## config.mk

```make
export PLATFORM = ihp-sg13g2
export DESIGN_NAME = triangle_setup
export DESIGN_NICKNAME = d
export VERILOG_FILES = /design/src/rtl/triangle_setup.sv
export SDC_FILE = /design/constraint.sdc
export NUM_CORES = 1
export LEC_CHECK = 0
export ABC_AREA = 0
export BUFFER_PORTS_ARGS = -buffer_cell sg13g2_buf_4
export CAP_MARGIN = 20
export CORE_MARGIN = 25
export CORE_UTILIZATION = 50
export CTS_CLUSTER_SIZE = 4
export DETAILED_ROUTE_END_ITERATION = 16
export PLACE_DENSITY = 0.67
export SLEW_MARGIN = 20
export SYNTH_ARGS = -nofsm -noshare
export SYNTH_HDL_FRONTEND = slang
export SYNTH_SLANG_ARGS = --single-unit
```

## constraint.sdc

```tcl
create_clock -name axi_aclk -period 6.65 [get_ports axi_aclk]
set_input_delay 1.33 -clock axi_aclk [delete_from_list [all_inputs] [get_ports axi_aclk]]
set_output_delay 1.33 -clock axi_aclk [all_outputs]
set_load 0.02 [all_outputs]
```

## src/rtl/triangle_setup.sv

```systemverilog
// Triangle setup stage: computes 2*area, fixes winding, culls degenerate triangles
// and produces an 8.24-style reciprocal of 2*area before handing the triangle on.
module triangle_setup #(
    parameter int FRAC_BITS     = 24,
    parameter bit WAIT_FOR_DONE = 1'b1
) (
    input  logic        axi_aclk,
    input  logic        axi_areset,
    input  logic        in_valid,
    output logic        in_ready,
    input  logic [8:0]  in_v1x,
    input  logic [8:0]  in_v2x,
    input  logic [8:0]  in_v3x,
    input  logic [7:0]  in_v1y,
    input  logic [7:0]  in_v2y,
    input  logic [7:0]  in_v3y,
    input  logic [15:0] in_z1,
    input  logic [15:0] in_z2,
    input  logic [15:0] in_z3,
    input  logic [7:0]  in_color,
    output logic [8:0]  v1x,
    output logic [8:0]  v2x,
    output logic [8:0]  v3x,
    output logic [7:0]  v1y,
    output logic [7:0]  v2y,
    output logic [7:0]  v3y,
    output logic [15:0] z1,
    output logic [15:0] z2,
    output logic [15:0] z3,
    output logic [7:0]  color,
    output logic [31:0] inv_area,
    output logic        triangle_valid,
    input  logic        triangle_ready,
    input  logic        rasterizer_done,
    output logic        busy,
    output logic        tri_dropped,
    output logic [15:0] tri_count
);

    localparam int QW = FRAC_BITS + 1;
    localparam int CW = $clog2(FRAC_BITS + 1);
    localparam logic [CW-1:0] LAST_ITER = CW'(FRAC_BITS);

    typedef enum logic [2:0] {
        S_IDLE,
        S_AREA,
        S_DIV,
        S_ISSUE,
        S_WAIT_DONE
    } state_t;

    state_t state_q, state_d;

    logic [8:0]  v1x_q, v2x_q, v3x_q, v1x_d, v2x_d, v3x_d;
    logic [7:0]  v1y_q, v2y_q, v3y_q, v1y_d, v2y_d, v3y_d;
    logic [15:0] z1_q, z2_q, z3_q, z1_d, z2_d, z3_d;
    logic [7:0]  color_q, color_d;
    logic [17:0] area_q, area_d;
    logic [17:0] rem_q, rem_d;
    logic [QW-1:0] quot_q, quot_d;
    logic [CW-1:0] cnt_q, cnt_d;
    logic [31:0] inv_area_q, inv_area_d;
    logic        valid_q, valid_d;
    logic        dropped_q, dropped_d;
    logic [15:0] count_q, count_d;

    // Signed 20-bit twice-area; vertex coordinates are unsigned, so zero-extend first.
    logic signed [19:0] x1_s, x2_s, x3_s;
    logic signed [19:0] dy23, dy31, dy12;
    logic signed [19:0] area_s;
    logic [17:0]        area_mag;

    always_comb begin
        x1_s     = $signed({11'd0, v1x_q});
        x2_s     = $signed({11'd0, v2x_q});
        x3_s     = $signed({11'd0, v3x_q});
        dy23     = $signed({12'd0, v2y_q}) - $signed({12'd0, v3y_q});
        dy31     = $signed({12'd0, v3y_q}) - $signed({12'd0, v1y_q});
        dy12     = $signed({12'd0, v1y_q}) - $signed({12'd0, v2y_q});
        area_s   = x1_s * dy23 + x2_s * dy31 + x3_s * dy12;
        area_mag = area_s[19] ? 18'(-area_s) : area_s[17:0];
    end

    // Restoring divider step: the dividend 2^FRAC_BITS contributes a single 1 on the first step.
    logic [18:0] rem_shift;
    logic        rem_ge;

    always_comb begin
        rem_shift = {rem_q, (cnt_q == '0)};
        rem_ge    = (rem_shift >= {1'b0, area_q});
    end

    always_comb begin
        state_d    = state_q;
        v1x_d      = v1x_q;
        v2x_d      = v2x_q;
        v3x_d      = v3x_q;
        v1y_d      = v1y_q;
        v2y_d      = v2y_q;
        v3y_d      = v3y_q;
        z1_d       = z1_q;
        z2_d       = z2_q;
        z3_d       = z3_q;
        color_d    = color_q;
        area_d     = area_q;
        rem_d      = rem_q;
        quot_d     = quot_q;
        cnt_d      = cnt_q;
        inv_area_d = inv_area_q;
        valid_d    = valid_q;
        dropped_d  = 1'b0;
        count_d    = count_q;

        case (state_q)
            S_IDLE: begin
                if (in_valid) begin
                    v1x_d   = in_v1x;
                    v2x_d   = in_v2x;
                    v3x_d   = in_v3x;
                    v1y_d   = in_v1y;
                    v2y_d   = in_v2y;
                    v3y_d   = in_v3y;
                    z1_d    = in_z1;
                    z2_d    = in_z2;
                    z3_d    = in_z3;
                    color_d = in_color;
                    state_d = S_AREA;
                end
            end

            S_AREA: begin
                if (area_s == '0) begin
                    dropped_d = 1'b1;
                    state_d   = S_IDLE;
                end else begin
                    // Negative area means clockwise winding: swap v2/v3 to normalise.
                    if (area_s[19]) begin
                        v2x_d = v3x_q;
                        v3x_d = v2x_q;
                        v2y_d = v3y_q;
                        v3y_d = v2y_q;
                        z2_d  = z3_q;
                        z3_d  = z2_q;
                    end
                    area_d  = area_mag;
                    rem_d   = '0;
                    quot_d  = '0;
                    cnt_d   = '0;
                    state_d = S_DIV;
                end
            end

            S_DIV: begin
                rem_d  = rem_ge ? 18'(rem_shift - {1'b0, area_q}) : 18'(rem_shift);
                quot_d = {quot_q[QW-2:0], rem_ge};
                cnt_d  = cnt_q + CW'(1);
                if (cnt_q == LAST_ITER) begin
                    state_d = S_ISSUE;
                end
            end

            S_ISSUE: begin
                // First ISSUE cycle publishes the quotient; valid is purely registered.
                if (!valid_q) begin
                    valid_d    = 1'b1;
                    inv_area_d = 32'(quot_q);
                end else if (triangle_ready) begin
                    valid_d = 1'b0;
                    count_d = count_q + 16'd1;
                    state_d = WAIT_FOR_DONE ? S_WAIT_DONE : S_IDLE;
                end
            end

            S_WAIT_DONE: begin
                if (rasterizer_done) begin
                    state_d = S_IDLE;
                end
            end

            default: begin
                state_d = S_IDLE;
            end
        endcase
    end

    always_ff @(posedge axi_aclk) begin
        if (axi_areset) begin
            state_q    <= S_IDLE;
            v1x_q      <= '0;
            v2x_q      <= '0;
            v3x_q      <= '0;
            v1y_q      <= '0;
            v2y_q      <= '0;
            v3y_q      <= '0;
            z1_q       <= '0;
            z2_q       <= '0;
            z3_q       <= '0;
            color_q    <= '0;
            area_q     <= '0;
            rem_q      <= '0;
            quot_q     <= '0;
            cnt_q      <= '0;
            inv_area_q <= '0;
            valid_q    <= 1'b0;
            dropped_q  <= 1'b0;
            count_q    <= '0;
        end else begin
            state_q    <= state_d;
            v1x_q      <= v1x_d;
            v2x_q      <= v2x_d;
            v3x_q      <= v3x_d;
            v1y_q      <= v1y_d;
            v2y_q      <= v2y_d;
            v3y_q      <= v3y_d;
            z1_q       <= z1_d;
            z2_q       <= z2_d;
            z3_q       <= z3_d;
            color_q    <= color_d;
            area_q     <= area_d;
            rem_q      <= rem_d;
            quot_q     <= quot_d;
            cnt_q      <= cnt_d;
            inv_area_q <= inv_area_d;
            valid_q    <= valid_d;
            dropped_q  <= dropped_d;
            count_q    <= count_d;
        end
    end

    assign in_ready       = (state_q == S_IDLE);
    assign busy           = (state_q != S_IDLE);
    assign triangle_valid = valid_q;
    assign tri_dropped    = dropped_q;
    assign tri_count      = count_q;
    assign inv_area       = inv_area_q;
    assign v1x            = v1x_q;
    assign v2x            = v2x_q;
    assign v3x            = v3x_q;
    assign v1y            = v1y_q;
    assign v2y            = v2y_q;
    assign v3y            = v3y_q;
    assign z1             = z1_q;
    assign z2             = z2_q;
    assign z3             = z3_q;
    assign color          = color_q;

endmodule

```

==> impl_results.md, run 1 <==
- Outcome: complete, no violations
- Post-Syn Area per Cell: roughly 12 µm²
- CP top delay family: compound AO/OA/AOI/OAI gates
- Largest cells by area after synthesis: dfrbpq_1, nand2_1, a21oi_1
- Worst Setup End Kind: register
- RSZ-0062 raised after global routing: yes
- Die height: 395 µm
- Synth Instances: around 5k
- Vias in the first global route: ~35k
- Cell Area, Synth: ~59,000 µm²
- Area Growth Syn to Fin: 8.26%
- Fin crit share: 0.929
- Core Util, Final: 0.550
- WP buf/inv: 9
- Max-fanout violation count: 0
- Layout cell share with drive strength beyond 1: 0.0809
- Dpl hpwl: about 130 mm
- Worst hold slack: ~290 ps
- GPL Wtd Cong: around 0.57
- Worst Tran Pin Value: 614 ps
- Crit-path max FO: 8
- IO Port Bufs: around 260
- Crit path DAT: between 6000 and 7000 ps
- Fmax: around 0.16 GHz
- Clock Pin Slew Worst Setup and Hold Paths: 20 ps
- CTS Sinks: between 200 and 250
- Layout fillers: just over 7k
- Die area: roughly 160,000 µm²
- TritonCTS clock tree: built
- Hold Crit Class: reg2reg
- Synth area leader: dfrbpq_1
- Largest net degree at the start of global routing: 9
- Post-CTS Hold Buffers: 0
- Tapcell count: 0
- Residual DRC count: 0
- Yosys warns: 1
- Initial Utilization: 0.508
- Via count: 36.2k
- Post-route ant nets: 0
- Row count: 90
- First-pass GRT wire length: ~240 mm
- Grt ovf: 0
- Flops & latches, synth: 219
- Final critical-path required period: 6180 ps
- I/O pins: ~270
- Core ar.: 117,000 µm²
- Slowest CP cell: nand2b_1
- Nets: around 5.6k
- Non-filler instance count after layout: 5,486
- Final Max Tran Viols: 0
- CTS buffer count: 64
- Antenna fix cells: 0
- Seq/Total Area, Yosys: 0.180
- Number of max-cap violations: 0
- H-tree depth: 3
- CTS Buffer Depth: 3
- Synth top area share: 0.180
- Inst Count DP: roughly 5.4k
- GRT Util Overall: 0.128
- Unique masters post-synth: a little over 40
- Die width: 395 µm
- Worst Setup Start Kind: register
- WS Path Type: reg2reg
- Hold Vio Cnt, Final: 0
- DR iter-0 viols: about 2.8k
- Vias per cell: approximately 6.6
- CP required: roughly 6800 ps
- Final wirelength: approximately 160 mm
- Clk_skew: approximately 22 ps
- Initial antenna violation count: 1
- CP max stage delay: between 200 and 300 ps
- Worst skew pair latency: 300 ps
- Final setup viols: 0
- Drt wl/cell: around 29 µm
- Clock root cell: buf_16
- First drt pass iteration count: 5
- Most used cell, CP: buf_1
- Slew headroom: 0.755
==> kinds of logic after synthesis <==
kind of cell | count (synthesis) | synth area share
muxes | 55 | 0.0168
other | 2 | 0.000244
buffers and inverters | 824 | 0.131
DFF | 219 | 0.180
AOI/OAI and AO/OA | 1289 | 0.220
and+or+nand+nor | 2284 | 0.334
xor gates and xnor gates | 479 | 0.117
==> through the flow <==
| stage | setup WS [ps] | cell area [µm²] | TNS, ps |
|---|---|---|---|
| after global placement | 332 | 61200 | 0 |
| after floorplan | 1680 | 61100 | 0 |
| after global routing | -80.3 | 64400 | -80.3 |
| after detailed placement | 259 | 61200 | 0 |
| final | 469 | 64400 | 0 |
| after CTS | 256 | 64100 | 0 |
==> final cells by class <==
type                            count  area (µm²)  share of cell area
Tie cell                          226        1640              0.0255
Clock inverter                      1        5.44           0.0000846
Timing Repair Buffer              763        7540               0.117
Sequential cell                   219       10700               0.167
Multi-Input combinational cell   4107       40900               0.636
Inverter                          105         572             0.00888
Clock buffer                       65        2950              0.0458
==> cell usage after synthesis (all sizes together) <==
library cell,count
nand3b,22
or4,32
a21o,105
or2,63
and3,42
tiehi,1
nand2b,114
xnor2,313
nor3,146
nor4,82
a22oi,99
nand4,103
and2,104
mux2,55
nor2b,97
a221oi,118
and4,30
nand2,715
xor2,166
tielo,1
dfrbpq,219
inv,105
nand3,220
nor2,471
a21oi,563
or3,43
buf,719
o21ai,404
==> timing repair <==
item,CTS,global route
setup buffers,0,24
setup endpoints to repair,0,134
resized for setup,0,3
==> path summary, 6_finish.rpt <==
path	start	end	slack, ps	cells past startpoint
max reg2reg	v2y[0]	area_q[4]	470	38
min reg2reg	inv_area[6]	inv_area[6]	290	2
min	inv_area[6]	inv_area[6]	290	2
max	v2y[0]	area_q[4]	470	38
==> tightest hold or removal path, delay by kind of cell (launching register included) <==
family          cells  cell delay (ps)
flops               1              170
compound gates      1               50
simple gates        1               30
==> flip-flops by register name, summed over array words and instances (netlist names), 3 cells and up <==
signal and cells:
v1x 9, v2x 9, z3 16, quot_q 25
color 8, v1y 8, cnt_q 5, state_q 3
rem_q 18, v3y 8, area_q 18, v2y 8
v3x 9, inv_area 25, z2 16, z1 16
tri_count 16
==> per-layer routing <==
layer	wire length [µm]	GRT usage	part of all wire	vias up
Metal4	11600	0.00704	0.074	95
Metal2	72000	0.295	0.46	16495
Metal1	-	-	-	18056
Metal3	71900	0.214	0.46	1578
Metal5	1280	0.00211	0.0082	-
==> cells in the final DEF, fill, tap and decap left out, drive strengths merged, types with 97 or more instances in the layout <==
cell / n
nor3: 146
inv: 106
xnor2: 313
nor2b: 97
nor2: 471
a21oi: 563
xor2: 166
dfrbpq: 219
tiehi: 219
nand2b: 114
buf: 828
a21o: 105
o21ai: 404
and2: 104
nand2: 715
a22oi: 99
nand4: 103
nand3: 220
a221oi: 118
Power of run 1 is not shown: default switching activity piles up to over one toggle a cycle in this logic, so the estimate is an artifact.
==> run 2, diff against run 1 <==
--- a/config.mk
+++ b/config.mk
@@ -10,8 +10,8 @@
 export CAP_MARGIN = 20
 export CORE_MARGIN = 25
-export CORE_UTILIZATION = 50
+export CORE_UTILIZATION = 35
 export CTS_CLUSTER_SIZE = 4
 export DETAILED_ROUTE_END_ITERATION = 16
-export PLACE_DENSITY = 0.67
+export PLACE_DENSITY = 0.49
 export SLEW_MARGIN = 20
 export SYNTH_ARGS = -nofsm -noshare
==> constraint.sdc (replaced) <==
create_clock -name axi_aclk -period 6.65 [get_ports axi_aclk]
set_input_delay 1.33 -clock axi_aclk [delete_from_list [all_inputs] [get_ports axi_aclk]]
set_output_delay 1.33 -clock axi_aclk [all_outputs]
set_load 0.05 [all_outputs]
==> run 2 against run 1 <==
  * The run now ends with max-fanout violations unresolved
  * Non-clock buffer count grew 43
  * Worst hold slack gained 3.0 ps
  * Routed wire length grew 11%
  * Register-to-register slack gained 50 ps
  * Core utilization shrank 16 points
  * Critical endpoint is now quot_q[5]
  * Largest cell class unchanged
==> impl_results.md, run 2 (synthesis results as in run 1) <==
- Final Max Tran Viols: 0 (unchanged)
- CTS Sinks: 219 (unchanged)
- Failing checks: max-fanout violations
- CP required: 6820 ps (about the same)
- Post-route ant nets: 0 (unchanged)
- Setup TNS: 0 ps (unchanged)
- Placed Instance Area: 61,300 µm² (+0.17%)
- Fmax: 0.163 GHz (+0.80%)
- Die width: 462 µm (+17%)
- Slowest CP cell: nand4_1
- Most frequent cells in the layout: nand2_1, a21oi_1, buf_1
- Number of max-cap violations: 0 (unchanged)
- Worst Reg-to-Reg Cells: 33 (-13%)
- Tapcell count: 0 (unchanged)
- CP top delay family: simple AND/OR/NAND/NOR gates
- Reg area: 10,700 µm² (about the same)
- R2R Setup Slk: 520 ps (+50 ps)
- Worst hold start: inv_area[1]
- Nets: 5,641 (+0.77%)
- CTS buffer count: 64 (unchanged)
- First drt pass iteration count: 5 (unchanged)
- CTS Buffer Depth: 3 (unchanged)
- First-pass GRT wire length: 257 mm (+8.1%)
- Initial Utilization: 0.354 (-0.154)
- Layout fillers: 11.2k (+59%)
- Fin crit share: 0.922 (-0.00740)
- Row count: 108 (+20%)
- Hold Vio Cnt, Final: 0 (unchanged)
- Max-fanout violation count: 1 (+1)
- Commonest non-fill, non-tap cell in the layout: nand2_1
- Worst skew pair latency: 300 ps (about the same)
- Dpl hpwl: 145 mm (+11%)
- GRT Util Overall: 0.102 (-0.0259)
- GPL Wtd Cong: 0.552 (-3.6%)
- Final wirelength: 173 mm (+11%)
- Finished Cell Area: 64,900 µm² (+0.78%)
- Crit path DAT: 6300 ps (-40 ps)
- CP max stage delay: 360 ps (+90 ps)
- Largest net degree at the start of global routing: 9 (unchanged)
- TritonCTS clock tree: built
- Layout cell share with drive strength beyond 1: 0.0868 (+0.00588)
- Clock Pin Slew Worst Setup and Hold Paths: 20 ps (about the same)
- I/O pins: 271 (unchanged)
- Drt wl/cell: 31.3 µm (+9.6%)
- WHS Endpoint: inv_area[1]
- Final setup viols: 0 (unchanged)
- Outcome: finished with violations
- Worst reg2reg path startpoint: v1y[3]
- Multi-input gate area: 41,000 µm² (about the same)
- Hold Crit Class: reg2reg
- Worst Setup Start Kind: register
- Crit-path max FO: 8 (unchanged)
- Die height: 462 µm (+17%)
- DR iter-0 viols: 2,354 (-16%)
- Reg-to-Reg End: quot_q[5]
- Worst Setup End Kind: register
- Most used cell, CP: o21ai_1
- Grt ovf: 0 (unchanged)
- Slew headroom: 0.763 (+0.00801)
- WS Path Type: reg2reg
- Post-CTS Hold Buffers: 0 (unchanged)
- Residual DRC count: 0 (unchanged)
- IO Port Bufs: 263 (unchanged)
- Initial antenna violation count: 1 (unchanged)
- H-tree depth: 3 (unchanged)
- Area Growth Syn to Fin: 9.10%
- Clk_skew: 9.81 ps (-12.5 ps)
- Core ar.: 168,000 µm² (+43%)
- WP buf/inv: 5 (-4)
- WHS Path Cells: 2 (unchanged)
- Worst Tran Pin Value: 594 ps (-20.1 ps)
- Clock root cell: buf_16
- Vias per cell: 6.47 (-2.0%)
- Die area: 214,000 µm² (+37%)
- Vias in the first global route: 35.4k (+2.2%)
- Final critical-path required period: 6130 ps (-49.2 ps)
- Via count: 35.8k (-1.1%)
run 2: cell count changes in the layout (fill, tap and decap cells not counted), sizes merged:
| cell | delta |
|---|---|
| buf | +43 |
| antennanp | +4 |
run 2: cell type report:
cell class	instances	share of cell area
Multi-Input combinational cell	4107	0.632
Timing Repair Buffer	806	0.123
Tie cell	226	0.0253
Clock inverter	1	0.0000839
Sequential cell	219	0.165
Clock buffer	65	0.0455
Inverter	105	0.00881
Antenna cell	4	0.000336
run 2: worst max path at each step:
stage,startpoint,end,slack [ps],depth (start not counted)
after global placement,v1y[1],v2x[4],180,35
after CTS,v1y[1],z2[14],90,34
after detailed placement,v1y[1],v2x[5],120,34
after floorplan,v1y[0],quot_q[23],1580,40
after global routing,v3y[1],quot_q[6],-10,34
final,v1y[3],quot_q[5],520,33
run 2: metrics by stage:
| stage | util | hold WS (ps) | cells | setup slack, ps |
|---|---|---|---|---|
| floorplan | - | 273 | 5376 | 1580 |
| detailed placement | 0.365 | 295 | 5403 | 116 |
| CTS | 0.382 | 286 | 5469 | 93.2 |
| global route | 0.386 | 306 | 5529 | -10.8 |
| finish | 0.386 | 297 | 5533 | 518 |
| global placement | 0.365 | 292 | 5403 | 184 |
run 2: layer usage:
layer,global-route usage,up-vias,share of wire,wire [µm]
Metal5,0.000803,-,0.0042,723
Metal4,0.00311,38,0.041,7160
Metal3,0.177,961,0.48,82600
Metal2,0.231,16659,0.48,82800
Metal1,-,18155,-,-
run 2: what timing repair did:
item / in CTS / in global routing
setup buffers: 0 / 60
gates resized for setup: 0 / 12
endpoints found under the setup margin: 0 / 134
run 2: worst min-delay path: stages, from the launching register on:
cell	delay, ps
dfrbpq_1	170
nand2_1	40
a21oi_1	50
Power of run 2 is left out for the same reason.
==> run 3, diff against run 2 <==
clock period = 7.2 ns   (was 6.65 ns; I/O delays follow)
==> run 3 against run 2 <==
  * The flow now finishes without violations
  * Routed wire length is 0.56% lower
  * First-iteration DRC count is 2.7% higher
  * Via count hardly changed
  * Sequential cell count stayed put
  * Sequential share of layout area is 0.20 points higher
  * Global-route usage is 0.073 points lower
  * Die area stayed put
  * Critical endpoint is now rem_q[14]
  * Largest cell class unchanged
  * Highest routed layer unchanged
==> impl_results.md, run 3 (synthesis results as in run 1) <==
- Outcome: complete, no violations
- Worst setup path startpoint: v2y[3]
- Worst hold start: z1[4]
- GRT Util Overall: 0.101 (-0.000730)
- Die width: 462 µm (unchanged)
- Most used cell, CP: xnor2_1
- Layout fillers: 11.3k (+0.43%)
- Multi-input gate area: 40,900 µm² (-0.11%)
- Reg-to-Reg End: rem_q[14]
- Fin crit share: 0.922 (about the same)
- Clock root cell: buf_16
- Vias per cell: 6.57 (+1.4%)
- First drt pass iteration count: 5 (unchanged)
- Initial antenna violation count: 1 (unchanged)
- WHS Path Cells: 2 (unchanged)
- Layout cell share with drive strength beyond 1: 0.0793 (-0.00755)
- Dpl hpwl: 144 mm (-0.85%)
- TritonCTS clock tree: built
- Initial Utilization: 0.354 (unchanged)
- R2R Setup Slk: 560 ps (+40 ps)
- Antenna fix cells: 0 (-4)
- Worst Setup Start Kind: register
- DR iter-0 viols: 2,417 (+2.7%)
- Number of max-cap violations: 0 (unchanged)
- Final Max Tran Viols: 0 (unchanged)
- Final setup viols: 0 (unchanged)
- Area Growth Syn to Fin: 7.80%
- Worst Setup End Kind: register
- Clk_skew: 21.8 ps (+12.0 ps)
- Worst reg2reg path startpoint: v2y[3]
- WS Path Type: reg2reg
- RSZ-0062 raised after global routing: no
- CTS Sinks: 219 (unchanged)
- WHS Endpoint: z1[4]
- Crit-path max FO: 8 (unchanged)
- Inst Count DP: 5,368 (-0.65%)
- Post-route ant nets: 0 (unchanged)
- Max-fanout violation count: 0 (-1)
- Worst Tran Pin Value: 1060 ps (+463 ps)
- Finished Cell Area: 64,100 µm² (-1.2%)
- Worst Reg-to-Reg Cells: 33 (unchanged)
- Fmax: 0.151 GHz (-7.6%)
- Largest net degree at the start of global routing: 9 (unchanged)
- Vias in the first global route: 34.7k (-1.8%)
- Hold Crit Class: reg2reg
- Drt wl/cell: 31.6 µm (+0.96%)
- I/O pins: 271 (unchanged)
- GPL Wtd Cong: 0.549 (-0.65%)
- Final critical-path required period: 6640 ps (+506 ps)
- Reg area: 10,700 µm² (about the same)
- Clock Pin Slew Worst Setup and Hold Paths: 20 ps (about the same)
- Nets: 5,562 (-1.4%)
- CTS buffer count: 64 (unchanged)
- Slew headroom: 0.578 (-0.185)
- Placed Instance Area: 61,000 µm² (-0.51%)
- Slowest CP cell: nand4_1
- First-pass GRT wire length: 254 mm (-0.94%)
- Residual DRC count: 0 (unchanged)
- CP max stage delay: 470 ps (+110 ps)
- Non-filler instance count after layout: 5,450 (-1.5%)
- Core ar.: 168,000 µm² (unchanged)
- Hold Vio Cnt, Final: 0 (unchanged)
- CP required: 7370 ps (+550 ps)
- Final wirelength: 172 mm (-0.56%)
- Most frequent cells in the layout: nand2_1, a21oi_1, nor2_1
- Via count: 35.8k (-0.089%)
- Setup TNS: 0 ps (unchanged)
- IO Port Bufs: 263 (unchanged)
- H-tree depth: 3 (unchanged)
- CTS Buffer Depth: 3 (unchanged)
- Die height: 462 µm (unchanged)
- Tapcell count: 0 (unchanged)
- Commonest non-fill, non-tap cell in the layout: nand2_1
- Die area: 214,000 µm² (unchanged)
- Row count: 108 (unchanged)
- Grt ovf: 0 (unchanged)
- Crit path DAT: 6810 ps (+510 ps)
- Worst skew pair latency: 310 ps (about the same)
-- run 3: changes by cell type in the layout (fill, tap and decap cells not counted), sizes merged --
cell       delta
buf          -79
antennanp     -4
-- run 3: metal layers --
layer	routed length (µm)	vias up	global-route usage	share of wire
Metal4	7270	44	0.00110	0.042
Metal2	83200	16687	0.234	0.48
Metal3	81400	1060	0.174	0.47
Metal1	-	17990	-	-
Metal5	436	-	0	0.0025
-- run 3: area by class of cell --
class                      instances  area share
clock inverter                     1   0.0000849
clock buffer                      65      0.0460
sequential                       219       0.167
timing repair buffer             727       0.113
tie                              226      0.0256
inverter                         105     0.00892
multi-input combinational       4107       0.638
-- run 3: worst max-delay path by stage --
stage	end	slack, ps	cells past startpoint
global placement	v3y[4]	370	32
CTS	v3y[4]	200	32
detailed placement	v3y[4]	270	32
global route	rem_q[15]	30	34
finish	rem_q[14]	560	33
floorplan	quot_q[23]	2130	40
-- run 3: critical path, delay by kind of cell, from the launching register on --
kind,cells,cell delay (ps)
flip-flops,1,310
AO/OA/AOI/OAI,10,1400
AND/OR/NAND/NOR,10,2010
XOR/XNOR,7,1520
multiplexers,1,140
buffers and inverters,5,1110
-- run 3: repair_timing --
item	CTS	global route
endpoints found under the setup margin	0	123
resized for setup	0	1
setup buffers	0	16
hold buffers	0	0
-- run 3: stage by stage --
stage,utilization,worst slack [ps],hold WS (ps)
2_1_floorplan,-,2130,273
3_3_place_gp,0.363,372,288
3_5_place_dp,0.363,268,294
4_1_cts,0.381,199,299
5_1_grt,0.382,33.0,315
6_report,0.382,562,296
Power of run 3 is left out for the same reason.
